--- config.mk ---
export PLATFORM = asap7
export DESIGN_NAME = count_display_driver
export DESIGN_NICKNAME = d
export VERILOG_FILES = /design/src/rtl/count_display_driver.sv
export SDC_FILE = /design/constraint.sdc
export NUM_CORES = 1
export LEC_CHECK = 0
export CORE_ASPECT_RATIO = 1.4
export CORE_MARGIN = 2
export CORE_UTILIZATION = 35
export CORNER = TC
export CTS_BUF_LIST = BUFx4_ASAP7_75t_R
export CTS_CLUSTER_SIZE = 20
export DETAILED_ROUTE_END_ITERATION = 16
export DONT_BUFFER_PORTS = 1
export SYNTH_ARGS = -nofsm -noshare
export SYNTH_HDL_FRONTEND = slang
export SYNTH_SLANG_ARGS = --single-unit
--- constraint.sdc ---
# times in ps, capacitances in fF
create_clock -name clk -period 461 [get_ports clk]
set_clock_uncertainty 20 [all_clocks]
set_input_delay 23.05 -clock clk [delete_from_list [all_inputs] [get_ports clk]]
set_output_delay 23.05 -clock clk [all_outputs]
set_load 3 [all_outputs]
--- src/rtl/count_display_driver.sv ---
// count_display_driver
//   Receives the 4-bit counter value from the counter block, brings it into
//   the local clock domain, filters out short glitches, splits it into two
//   decimal digits (00..15) and drives a time-multiplexed 2-digit 7-segment
//   display.
//
// Ports
//   clk  : system clock, all flops on rising edge
//   rs   : asynchronous active-low reset
//   d    : counter value, asynchronous to clk
//   seg  : segment drive {a,b,c,d,e,f,g}, seg[6]=a (registered)
//   an   : digit enable, an[0]=ones, an[1]=tens (registered)
//   val  : currently accepted value, for debug (registered)
//
// Parameters
//   REFRESH_DIV : clk cycles each digit stays enabled (2..2^20)
//   BLANK_LZ    : 1 = blank the tens digit when it is 0
//   ACTIVE_LOW  : 1 = seg/an active-low, 0 = active-high
module count_display_driver #(
  parameter int REFRESH_DIV = 50000,
  parameter bit BLANK_LZ    = 1'b1,
  parameter bit ACTIVE_LOW  = 1'b1
) (
  input  logic       clk,
  input  logic       rs,
  input  logic [3:0] d,
  output logic [6:0] seg,
  output logic [1:0] an,
  output logic [3:0] val
);

  localparam int       PW      = $clog2(REFRESH_DIV);
  localparam logic [PW-1:0] PRE_MAX = PW'(REFRESH_DIV - 1);
  // Inactive levels for the display drive.
  localparam logic [6:0] SEG_OFF = ACTIVE_LOW ? 7'h7F : 7'h00;
  localparam logic [1:0] AN_OFF  = ACTIVE_LOW ? 2'b11 : 2'b00;

  // sync[0] = first flop, sync[1] = second flop
  logic [1:0][3:0]  sync;
  logic [3:0]       s2_prev;
  logic [PW-1:0]    pre;
  logic             sel;

  logic [3:0] tens, ones, digit;
  logic [6:0] pat, seg_nxt;
  logic [1:0] an_nxt;

  // Active-high segment pattern for decimal digits.
  function automatic logic [6:0] seg_pat(input logic [3:0] dg);
    case (dg)
      4'd0:    seg_pat = 7'h7E;
      4'd1:    seg_pat = 7'h30;
      4'd2:    seg_pat = 7'h6D;
      4'd3:    seg_pat = 7'h79;
      4'd4:    seg_pat = 7'h33;
      4'd5:    seg_pat = 7'h5B;
      4'd6:    seg_pat = 7'h5F;
      4'd7:    seg_pat = 7'h70;
      4'd8:    seg_pat = 7'h7F;
      4'd9:    seg_pat = 7'h7B;
      default: seg_pat = 7'h00;
    endcase
  endfunction

  // Synchroniser and glitch filter. A value is accepted only once the
  // synchroniser output has matched its previous sample, so a one-cycle
  // excursion on d never reaches val.
  always_ff @(posedge clk or negedge rs) begin
    if (!rs) begin
      sync    <= '0;
      s2_prev <= '0;
      val     <= '0;
    end else begin
      sync[0] <= d;
      sync[1] <= sync[0];
      s2_prev <= sync[1];
      if (sync[1] == s2_prev && sync[1] != val)
        val <= sync[1];
    end
  end

  // Scan prescaler; sel flips on each wrap.
  always_ff @(posedge clk or negedge rs) begin
    if (!rs) begin
      pre <= '0;
      sel <= 1'b0;
    end else if (pre == PRE_MAX) begin
      pre <= '0;
      sel <= ~sel;
    end else begin
      pre <= pre + 1'b1;
    end
  end

  // Decimal split, 4-bit only (val never exceeds 15).
  always_comb begin
    tens  = {3'b000, (val >= 4'd10)};
    ones  = (val >= 4'd10) ? (val - 4'd10) : val;
    digit = sel ? tens : ones;
    pat   = seg_pat(digit);
    if (sel && tens == 4'd0 && BLANK_LZ)
      pat = 7'h00;
    seg_nxt = ACTIVE_LOW ? ~pat : pat;
    an_nxt  = sel ? 2'b10 : 2'b01;
    if (ACTIVE_LOW)
      an_nxt = ~an_nxt;
  end

  // Output register; the blanked tens slot keeps its enable active.
  always_ff @(posedge clk or negedge rs) begin
    if (!rs) begin
      seg <= SEG_OFF;
      an  <= AN_OFF;
    end else begin
      seg <= seg_nxt;
      an  <= an_nxt;
    end
  end

endmodule

==> metrics list, run 1 <==
* Outcome: complete, no violations
- Area growth from synthesis to layout: 22.34%
- With fillers left out, the area of the finished cells amounts to approximately 33 um2.
* Placer's final routability congestion estimate: between 0.5 and 0.6
- By startpoint and endpoint, the worst setup path is classified as register to register.
* Fraction of layout instances using a drive strength above 1: between 20 and 30%
- CTS placed an instance of BUFx4_ASAP7_75t_R at the clock tree root.
* Buffers on Ports: 0
- Util after Layout: between 40% and 50%
- Portion of the clock cycle consumed by the worst path in the final layout: 59.19%
- The later pin in the worst-skew pair is clocked with a latency of approximately 56 ps.
- Total power per unit cell area: 7538 nW/um2
- Dividing the detail-routed wire length by the instance count gives 1.211 um.
- After clock tree synthesis, the clock-pin slew on the worst setup and hold paths is 25 ps.
- Crit-path leading delay family: simple AND/OR/NAND/NOR gates
* Area of placed instances: 30.20 um2
- Headroom to the max-slew limit came out at 55.51%.
* Sort of element at the end of the critical path: register
- Post-synthesis instance total: 161
- Kind of start point of the critical path: register
* Area occupied by multi-input gates: 8.835 um2
* DR pass1 iterations: 3
- Clock tree synthesis inserted a total of 5 buffers.
- Tmin final: 272.9 ps
- Transition time at the pin with the least slew margin: 142.4 ps
- At the worst endpoint, the arrival time is 292 ps.
- The first global-routing pass estimated roughly 640 um of wire.
- Fill cells in the final layout number slightly below 400.
- Number of setup buffers added after CTS: 0
- The final layout contains 234 nets.
- Post-CTS Resized: 0
* Worst IR Drop VDD: 1573 uV
* Number of DRC violations after detailed-routing iteration 0: 35
- In this run the standard cell core region covers 72.83 um2.
* CTS tree: done
* Buf/Inv on CP: 0
- In this run the horizontal extent of the chip is 11.39 um.
- Leakage Power: 0.01992 uW
- Inserted Diodes: 0
- For this run, the number of Yosys warnings is 1.
* Slowest cell delay on critical path: about 79 ps
- The tightest hold path in the finished design has a slack of 11.87 ps.
- Number of register bits inferred by synthesis: 42
- Detailed placement ended at an HPWL of approximately 260 um.
- Detailed-route wire length: 367 um
* Die height: 14.35 um
- The final count of hold timing violations was 0.
* I/O pin count: 19
- Derived from the worst setup path, the maximum achievable clock frequency is 3.665 GHz.
- Crit-path cells: OR4x2, OR4x2, OAI21x1, OA211x2
- Cell with the biggest individual delay on the critical path: DFFASRHQNx1_ASAP7_75t_R
- Row count: 37
- Count of different cell masters after synthesis: 25
- Entering global routing, the biggest net connects 30 pins.
- Worst path required time: 481 ps
* Class of the worst hold path: input pin to register
* Total count of max-transition violations in the final report: 0
* Most common cell type on the critical path: OR4x2_ASAP7_75t_R
* Residual DRC: 0
- Post-synthesis sequential area ratio: 59.51%
* Area taken by flip-flops and latches: 15.92 um2
- CTS saw 42 sinks.
- The H-tree generated during clock tree synthesis spans 2 levels.
- Vias in the first global route: 1400
- For the final routed database, the setup TNS stands at 0 ps.
- Global routing used 2.961% of the available tracks.
- Setup repair after global routing missed its margin: no
* # setup viols final: 0
* Via-per-instance ratio: 4.983
- In this run the worst path has a maximum fanout of 6.
* Synth Cell Area: 26.75 um2
- Summed over all layers, the global routing overflow is 0.
- In this run the remaining antenna-violating nets after routing total 0.
- Syn_area_per_cell: between 0.15 and 0.2 um2
- The final route contains 1510 vias.
- The clock passes through at most 2 buffers.
- Starting Density: a little under two fifths
- Floorplan die area: 163.4 um2
* Number of maximum-capacitance violations: 0
layout by cell type, fill, tap and decap left out, types with 5 or more instances in the layout:
cell type                 n
OA21x2_ASAP7_75t_R        6
AO21x1_ASAP7_75t_R        8
BUFx2_ASAP7_75t_R        25
TIEHIx1_ASAP7_75t_R      42
OR3x1_ASAP7_75t_R         6
XOR2x2_ASAP7_75t_R        8
BUFx4_ASAP7_75t_R         5
XNOR2x2_ASAP7_75t_R       6
DFFASRHQNx1_ASAP7_75t_R  42
AND3x1_ASAP7_75t_R        5
AND2x2_ASAP7_75t_R        8
NAND2x1_ASAP7_75t_R       5
INVx1_ASAP7_75t_R        33
OAI21x1_ASAP7_75t_R       5
OR4x1_ASAP7_75t_R         7
sequential cells by signal (all words and copies together), names as in the netlist:
| signal | flops |
|---|---|
| s2_prev | 4 |
| seg | 7 |
| pre | 16 |
| sync | 8 |
| val | 4 |
| an | 2 |
| sel | 1 |
where the power goes:
group / leakage (uW) / internal [uW] / switching [uW]
registers: 0.00704 / 99.4 / 14.8
clock network: 0.000801 / 21.8 / 35.3
logic: 0.0121 / 36.0 / 39.5
final timing paths:
path                              startpoint                 to  slack [ps]  cells past startpoint
max reg2reg                 pre[0]$_DFF_PN0_  pre[14]$_DFF_PN0_         188                      4
min                                     d[0]  sync[0]$_DFF_PN0_          12                      5
max in group asynchronous                 rs   pre[4]$_DFF_PN0_         315                      5
min in group asynchronous                 rs  pre[14]$_DFF_PN0_          14                      4
min reg2reg                sync[0]$_DFF_PN0_  sync[4]$_DFF_PN0_          26                      1
max                         pre[0]$_DFF_PN0_  pre[14]$_DFF_PN0_         188                      4
stage by stage:
step	power, uW	std cells	setup slack [ps]
final	246.7	303	188.1
after global routing	257.5	303	183.2
after CTS	248.9	303	187.8
after detailed placement	187.5	270	188.9
after global placement	187.2	270	192.0
after floorplan	185.4	202	191.3
worst register-to-register path: cells and delay by family, from the launching register on:
family | cells | stage delay [ps]
flip-flops | 1 | 79
AND/OR/NAND/NOR | 2 | 117
AO/OA/AOI/OAI | 2 | 42
metal layers:
layer	vias to the layer above	GRT usage, %	wire (um)
M7	-	0	0
M6	0	0	0
M5	0	1.420	13
M4	9	1.361	33
M3	49	5.618	179
M2	856	6.190	141
M1	596	-	-
cell families after synthesis:
group | share of synthesized area [%]
compound gates | 8.992
xor+xnor | 9.700
fa+ha+maj | 0.4905
buf+inv | 7.302
flops | 59.51
other cells | 0.1635
simple gates | 13.84
synth_stat cells:
cell type                count  area share, %
INVx1_ASAP7_75t_R           33            5.4
OA211x2_ASAP7_75t_R          2           0.87
AND2x2_ASAP7_75t_R           8            2.6
BUFx6f_ASAP7_75t_R           1           0.54
OR2x2_ASAP7_75t_R            1           0.33
NOR3x1_ASAP7_75t_R           1           0.60
OR5x1_ASAP7_75t_R            2           0.87
MAJx2_ASAP7_75t_R            1           0.49
AO22x1_ASAP7_75t_R           1           0.49
OAI22x1_ASAP7_75t_R          1           0.54
AO21x1_ASAP7_75t_R           8            2.6
BUFx2_ASAP7_75t_R            5            1.4
OR4x1_ASAP7_75t_R            7            2.7
OR3x1_ASAP7_75t_R            6            2.0
OA21x2_ASAP7_75t_R           6            2.3
DFFASRHQNx1_ASAP7_75t_R     42             60
XOR2x2_ASAP7_75t_R           8            4.8
OR4x2_ASAP7_75t_R            2           0.87
NOR2x1_ASAP7_75t_R           2           0.65
AND3x1_ASAP7_75t_R           5            1.6
NAND2x1_ASAP7_75t_R          5            1.6
TIEHIx1_ASAP7_75t_R          1           0.16
OAI21x1_ASAP7_75t_R          5            2.2
XNOR2x2_ASAP7_75t_R          6            3.6
XNOR2x1_ASAP7_75t_R          2            1.3
area by class of cell:
cell class	count	share of cell area, %
tap	74	6.592
tie	42	5.612
sequential	42	48.64
inverter	33	4.410
timing repair buffer	25	5.568
multi-input combinational	79	26.99
clock buffer	5	1.559
clock inverter	3	0.6236
timing repair:
item | in CTS | in global routing
hold buffers | 25 | 0
hold endpoints to repair | 46 | 0
setup endpoints to repair | 0 | 0
No activity file was read; power rests on OpenSTA's default activity.
==> inputs of run 2 (changes only) <==
--- a/config.mk
+++ b/config.mk
@@ -5,6 +5,7 @@
 export SDC_FILE = /design/constraint.sdc
 export NUM_CORES = 1
 export LEC_CHECK = 0
+export ABC_AREA = 1
 export CORE_ASPECT_RATIO = 1.4
 export CORE_MARGIN = 2
 export CORE_UTILIZATION = 35
==> constraint.sdc (replaced) <==
# times in ps, capacitances in fF
create_clock -name clk -period 238 [get_ports clk]
set_clock_uncertainty 20 [all_clocks]
set_input_delay 11.9 -clock clk [delete_from_list [all_inputs] [get_ports clk]]
set_output_delay 11.9 -clock clk [all_outputs]
set_load 3 [all_outputs]
==> metrics list, run 2 <==
- Total Nets Final: 323
* Proportion of register bits with asynchronous set or reset after synthesis: 100.0%
- Buffers on Ports: 0
* Area of placed instances: 37.47 um2
* Largest cells by area after synthesis: DFFASRHQNx1_ASAP7_75t_R, NOR2x1_ASAP7_75t_R, XOR2x2_ASAP7_75t_R
- Antenna-violating nets left: 0
* Inserted Diodes: 0
- Placer's final routability congestion estimate: 0.5409
- The global routing stage identified its most utilized layer as M3.
* Total count of max-transition violations in the final report: 0
- CTS saw 42 sinks.
- Number of register bits inferred by synthesis: 42
- For this configuration, the core starts out at a cell density of 36.21%.
- The die is 15.32 um tall.
* Outcome: complete, no violations
- DR pass1 iterations: 4
* M4 Track Usage GR: ~1.6%
* TritonCTS buffer count: 5
- Count of different cell masters after synthesis: 26
- In this run the count of I/O pins placed on the die edge is 19.
* Worst flop-to-flop path endpoint: pre[4]$_DFF_PN0_
- Syn_area_per_cell: 0.1563 um2
* Number of DRC violations after detailed-routing iteration 0: 41
- The root buffer cell chosen for the clock tree is BUFx4_ASAP7_75t_R.
- Number of placed instances with taps included: 345
- CTS tree: done
* Tmin final: between 200 and 250 ps
* Smallest setup slack after layout: ~3.7 ps
- Transition time at the pin with the least slew margin: 147.9 ps
* Overflow left after global routing: 0
* Sort of element at the end of the critical path: register
* Row count: 41
- Later-pin clock latency in the skew report: 58 ps
- Portion of the clock cycle consumed by the worst path in the final layout: a little over nine tenths
- Most common cell in the netlist: DFFASRHQNx1_ASAP7_75t_R
- Setup TNS: 0 ps
- The clock tree synthesis step divided the H-tree into 2 levels.
- Synth top area share: 49.70%
- Vias in the first global route: 1863
- Worst IR Drop VDD: 3477 uV
* Area growth from synthesis to layout: 31.23%
* # setup viols final: 0
- Pre-CTS WS: -6.587 ps
- Synth Cell Area: roughly 32 um2
* Worst rel slew slack: approximately 54%
- Overall global routing resource usage: between 3 and 4%
* Worst path required time: between 200 and 300 ps
- Setup repair after global routing could not meet its margin everywhere.
- Global-route track usage on M2: 6.230%
- Via-per-instance ratio: 4.818
* Post-synthesis sequential area ratio: 49.70%
- By count the netlist is led by DFFASRHQNx1_ASAP7_75t_R, INVx1_ASAP7_75t_R, NOR2x1_ASAP7_75t_R.
- Detailed routing inserted a total of 1927 vias.
- Across the run, the number of max-cap violations was 0.
- Floorplan core area: approximately 88 um2
- Flop-to-flop setup slack: 4 ps
- At the worst endpoint, the arrival time is 256 ps.
- Global-route wire length before repair: 831 um
* Leakage Power: 0.03092 uW
* Residual DRC: 0
- Post-route total power: 592.1 uW
- Bufs on Longest Clock Path: 2
- Max reg flops: 16
* Yosys synthesis warning count: 1
- FF-to-FF Start: pre[8]$_DFF_PN0_
* Largest registers: pre: 16 flops, sync: 8 flops, seg: 7 flops
- Maximum number of pins on one net before global-route repair: 34
- Wirelength per Cell: 1.203 um
- Max Clock Freq: approximately 4.3 GHz
- The worst hold path belongs to the class input pin to asynchronous set/reset pin.
* Most flops, register: pre
- Final hold violation count: 0
- Of the cells placed in the final design, the portion with a size suffix greater than 1 is 37.74%.
- Clock slew at reported path FFs: 25 ps
- Synthesis produced a netlist whose cell count is 205.
* Total power per unit cell area: 14090 nW/um2
* Post-Layout Inst Area: 42.03 um2
* Depth of the worst register-to-register path: 5
- STA classifies the critical path startpoint as a register.
- Width of the die: 12.09 um
- The finished layout holds 400 standard cells, fillers aside.
- Of all nets on the critical path, the largest fanout is 5.
- M3 layer usage reported by global route: 7.730%
- The critical path is of the register to register type.
* Post-synth top area cell: DFFASRHQNx1_ASAP7_75t_R
- After legalization and detailed placement, the total HPWL measured approximately 350 um.
- Floorplan die area: 185.1 um2
* Detailed-route wire length: 481 um
* Most used flip-flop cell after synthesis: DFFASRHQNx1_ASAP7_75t_R
- In the layout the commonest cells are DFFASRHQNx1_ASAP7_75t_R, TIEHIx1_ASAP7_75t_R, BUFx3_ASAP7_75t_R.
## run 2: stage by stage
step           hold WS [ps]  utilization [%]
2_1_floorplan        -34.77                -
3_3_place_gp         -27.90            42.35
3_5_place_dp         -27.84            42.35
4_1_cts               2.896            46.80
5_1_grt               3.734            47.51
6_report              3.283            47.51
## run 2: how the worst max path moves through the flow
stage | start | endpoint | cells past startpoint
finish | pre[8]$_DFF_PN0_ | pre[4]$_DFF_PN0_ | 5
global route | pre[7]$_DFF_PN0_ | pre[14]$_DFF_PN0_ | 6
CTS | sel$_DFFE_PN0P_ | seg[3]$_DFF_PN1_ | 5
detailed placement | sel$_DFFE_PN0P_ | seg[3]$_DFF_PN1_ | 6
global placement | sel$_DFFE_PN0P_ | seg[3]$_DFF_PN1_ | 6
floorplan | sel$_DFFE_PN0P_ | seg[3]$_DFF_PN1_ | 7
## run 2: cell type report
type,instances,area [um2]
tie cells,42,1.837
well taps,82,2.391
multi-input cells,120,13.37
repair buffers,68,5.745
flip-flops and latches,42,15.92
clock inverters,2,0.1750
fillers,463,46.44
inverters,38,1.983
clock buffers,6,0.6124
## run 2: logic make-up (layout without fill, tap and decap cells)
family / Yosys count / after routing / share of synthesized area, %
other: 1 / 42 / 0.1365
xor gates and xnor gates: 17 / 17 / 8.512
buffers and inverters: 42 / 114 / 8.512
AOI/OAI and AO/OA: 27 / 27 / 9.012
and+or+nand+nor: 76 / 76 / 24.12
DFF: 42 / 42 / 49.70
## run 2: critical path: stages (launching register included)
cell and delay (ps):
DFFASRHQNx1_ASAP7_75t_R 80, NOR2x2_ASAP7_75t_R 26, NAND2x1_ASAP7_75t_R 20, NOR2x1_ASAP7_75t_R 19
NAND3x2_ASAP7_75t_R 26, OA21x2_ASAP7_75t_R 26
## run 2: metal layers
layer | wire, um | up-vias
M7 | 0 | -
M6 | 0 | 0
M5 | 13 | 0
M4 | 30 | 18
M3 | 264 | 45
M2 | 172 | 1066
M1 | - | 798
## run 2: what timing repair did
item	4_1_cts	5_1_grt
hold endpoints to repair	46	0
hold buffers	30	0
pin swaps	4	9
gates resized for setup	0	3
endpoints found under the setup margin	11	13
setup buffers	11	6
## run 2: report_power, final
part           switching (uW)  internal [uW]
sequential               13.4            196
clock                    70.9           49.6
combinational             151            111
total                     235            357
==> inputs of run 3 (changes only) <==
--- a/config.mk
+++ b/config.mk
@@ -6,11 +6,9 @@
 export NUM_CORES = 1
 export LEC_CHECK = 0
 export ABC_AREA = 1
-export CORE_ASPECT_RATIO = 1.4
-export CORE_MARGIN = 2
+export CORE_ASPECT_RATIO = 0.6
 export CORE_UTILIZATION = 35
 export CORNER = TC
-export CTS_BUF_LIST = BUFx4_ASAP7_75t_R
 export CTS_CLUSTER_SIZE = 20
 export DETAILED_ROUTE_END_ITERATION = 16
 export DONT_BUFFER_PORTS = 1
==> metrics list, run 3 (synthesized netlist as in run 2, its figures left out) <==
* Outcome: complete, no violations
- Maximum number of pins on one net before global-route repair: 34
* CTS H-tree depth: 2
* Area occupied by multi-input gates: 13.41 um2
- The signal on the critical path passes through AND2x2, NAND2x1, NOR2x1, NAND3x2, OA21x2.
- Die height: 9.410 um
* Later-pin clock latency in the skew report: 57 ps
* Tmin final: 236.7 ps
* Buf/Inv on CP: 0
* Comb pwr share: 41.8%
* TritonCTS buffer count: 5
- Number of DRC violations after detailed-routing iteration 0: between 40 and 50
- Hold_ws: 2.732 ps
- The number of max-slew violations in the final report was 0.
* Area taken by flip-flops and latches: 15.92 um2
- Clock slew at reported path FFs: 25 ps
- Detailed placement finished with a half-perimeter wire length of between 300 and 400 um.
* Filler cell count in the final layout: between 400 and 500
* Floorplan core area: about 90 um2
- Sort of element at the end of the critical path: register
* Bufs on Longest Clock Path: 2
* Width of the die: ~14 um
- The number of global-route vias before repair was between 1500 and 2000.
* Transition time at the pin with the least slew margin: 163.8 ps
- Via count: 1951
- Worst IR Drop VDD: about 3400 uV
- Via-per-instance ratio: around 5.3
- In this run the remaining antenna-violating nets after routing total 0.
- In this run the tightest slew margin relative to its limit is 48.82%.
- The final critical path takes up between 90 and 100% of the cycle.
- The final layout contains routed wiring with a total length of 499 um.
- Internal power comes to 374.5 uW.
* Final hold violation count: 0
* I/O pin count: 19
- Floorplan die area: 135.0 um2
- Summed over all layers, the global routing overflow is 0.
* Setup repair after global routing missed its margin: yes
- Before antenna repair, the detailed router went through 2 iterations.
- Switching Fraction: 38.30%
- Max reg flops: 16
- Max Clock Freq: 4.225 GHz
- Residual DRC: 0
* Cell with the biggest individual delay on the critical path: DFFASRHQNx1_ASAP7_75t_R
- Critical path start-end classification: register to register
- The repair_antennas step left the layout with diodes totalling 0.
- The floorplan has 27 rows.
* Worst-path fanout max: 5
* Fraction of layout instances using a drive strength above 1: 37.06%
* Area growth from synthesis to layout: 28.08%
* # setup viols final: 0
- Port buffering added 0 buffers.
* Starting Density: 35.69%
- Global-route wire length before repair: 840 um
- Sequential cell fraction of total power: between 30% and 40%
- Counting flops per register, the top entry is pre.
- Clock sink total: 42
* Placer's final routability congestion estimate: around 0.53
- Signal arrival time at the worst endpoint: 258 ps
- The final layout contains 318 nets.
- In the layout the commonest cells are DFFASRHQNx1_ASAP7_75t_R, TIEHIx1_ASAP7_75t_R, INVx1_ASAP7_75t_R.
- Power share of the clock group: a little under a quarter
- Summed over all nets, the switching power comes to about 230 uW.
- After detailed routing, the average wire length per cell comes to about 1.4 um.
- Crit-path leading delay family: simple AND/OR/NAND/NOR gates
- Largest registers: pre: 16 flops, sync: 8 flops, seg: 7 flops
- Class of the worst hold path: input pin to asynchronous set/reset pin
- Max-cap violations in this run came to 0.
- After routing, the total negative slack on setup checks comes to 0 ps.
* CTS tree: done
* Worst path required time: 259 ps
- In this run the clock root is driven by a BUFx4_ASAP7_75t_R.
- Power spread over the standard cell area amounts to approximately 15000 nW/um2.
- Kind of start point of the critical path: register
- Overall global routing resource usage: between 4 and 5%
- Leakage Power: 0.03037 uW
- Slowest cell delay on critical path: approximately 80 ps
[run 3: changes by cell type in the layout (fill, tap and decap cells not counted), sizes merged]
cell / before / now
BUF: 74 / 70
INV: 40 / 39
[run 3: layer usage]
layer  wire length (um)  GRT usage (%)  up-vias  share of wire (%)
M2                  246          12.37     1085                 49
M6                    0              0        0                  0
M3                  206          8.413       66                 41
M1                    -              -      788                  -
M7                    0              0        -                  0
M4                   37          2.264       12                7.4
M5                    9          1.363        0                1.8
[run 3: power by group through the flow]
stage | combinational [uW] | sequential (uW) | clock, uW
2_1_floorplan | 209 | 215 | 0
3_3_place_gp | 231 | 217 | 0
3_5_place_dp | 231 | 217 | 0
4_1_cts | 244 | 212 | 145
5_1_grt | 267 | 213 | 152
6_report | 254 | 211 | 142
[run 3: final timing paths]
kind	cells after the start	end	slack [ps]	from
worst min register to register	1	sync[4]$_DFF_PN0_	27	sync[0]$_DFF_PN0_
worst min-delay path	5	seg[6]$_DFF_PN1_	3	rs
worst max-delay path	5	pre[4]$_DFF_PN0_	1	pre[5]$_DFF_PN0_
min in group clk	6	sync[1]$_DFF_PN0_	17	d[1]
max in group asynchronous	5	val[1]$_DFFE_PN0P_	139	rs
worst max register to register	5	pre[4]$_DFF_PN0_	1	pre[5]$_DFF_PN0_
[run 3: per-stage QoR]
step	setup WS, ps	instance area (um2)	util (%)	instances	total power [uW]
2_1_floorplan	2.027	33.83	-	246	423.7
3_3_place_gp	0.08298	36.92	41.13	320	447.6
3_5_place_dp	1.477	36.92	41.13	320	447.9
4_1_cts	0.1759	40.23	44.82	359	600.7
5_1_grt	-5.350	41.03	45.71	367	632.6
6_report	1.305	41.03	45.71	367	607.1
[run 3: worst min-delay path, delay by kind of cell]
| family | cells | cell delay, ps |
|---|---|---|
| buffers and inverters | 5 | 94 |
[run 3: layout make-up]
type | instances | area share [%]
Clock buffer | 7 | 2.168
Clock inverter | 1 | 0.2132
Tie cell | 42 | 4.478
Inverter | 38 | 4.869
Multi-Input combinational cell | 120 | 32.69
Tap cell | 54 | 3.838
Timing Repair Buffer | 63 | 12.94
Sequential cell | 42 | 38.81
[run 3: repair_timing]
action / in CTS / in global routing
endpoints found under the hold margin: 46 / 0
gates resized for setup: 0 / 4
setup buffers: 1 / 8
endpoints found under the setup margin: 2 / 13
pin swaps: 1 / 12
hold buffers: 30 / 0
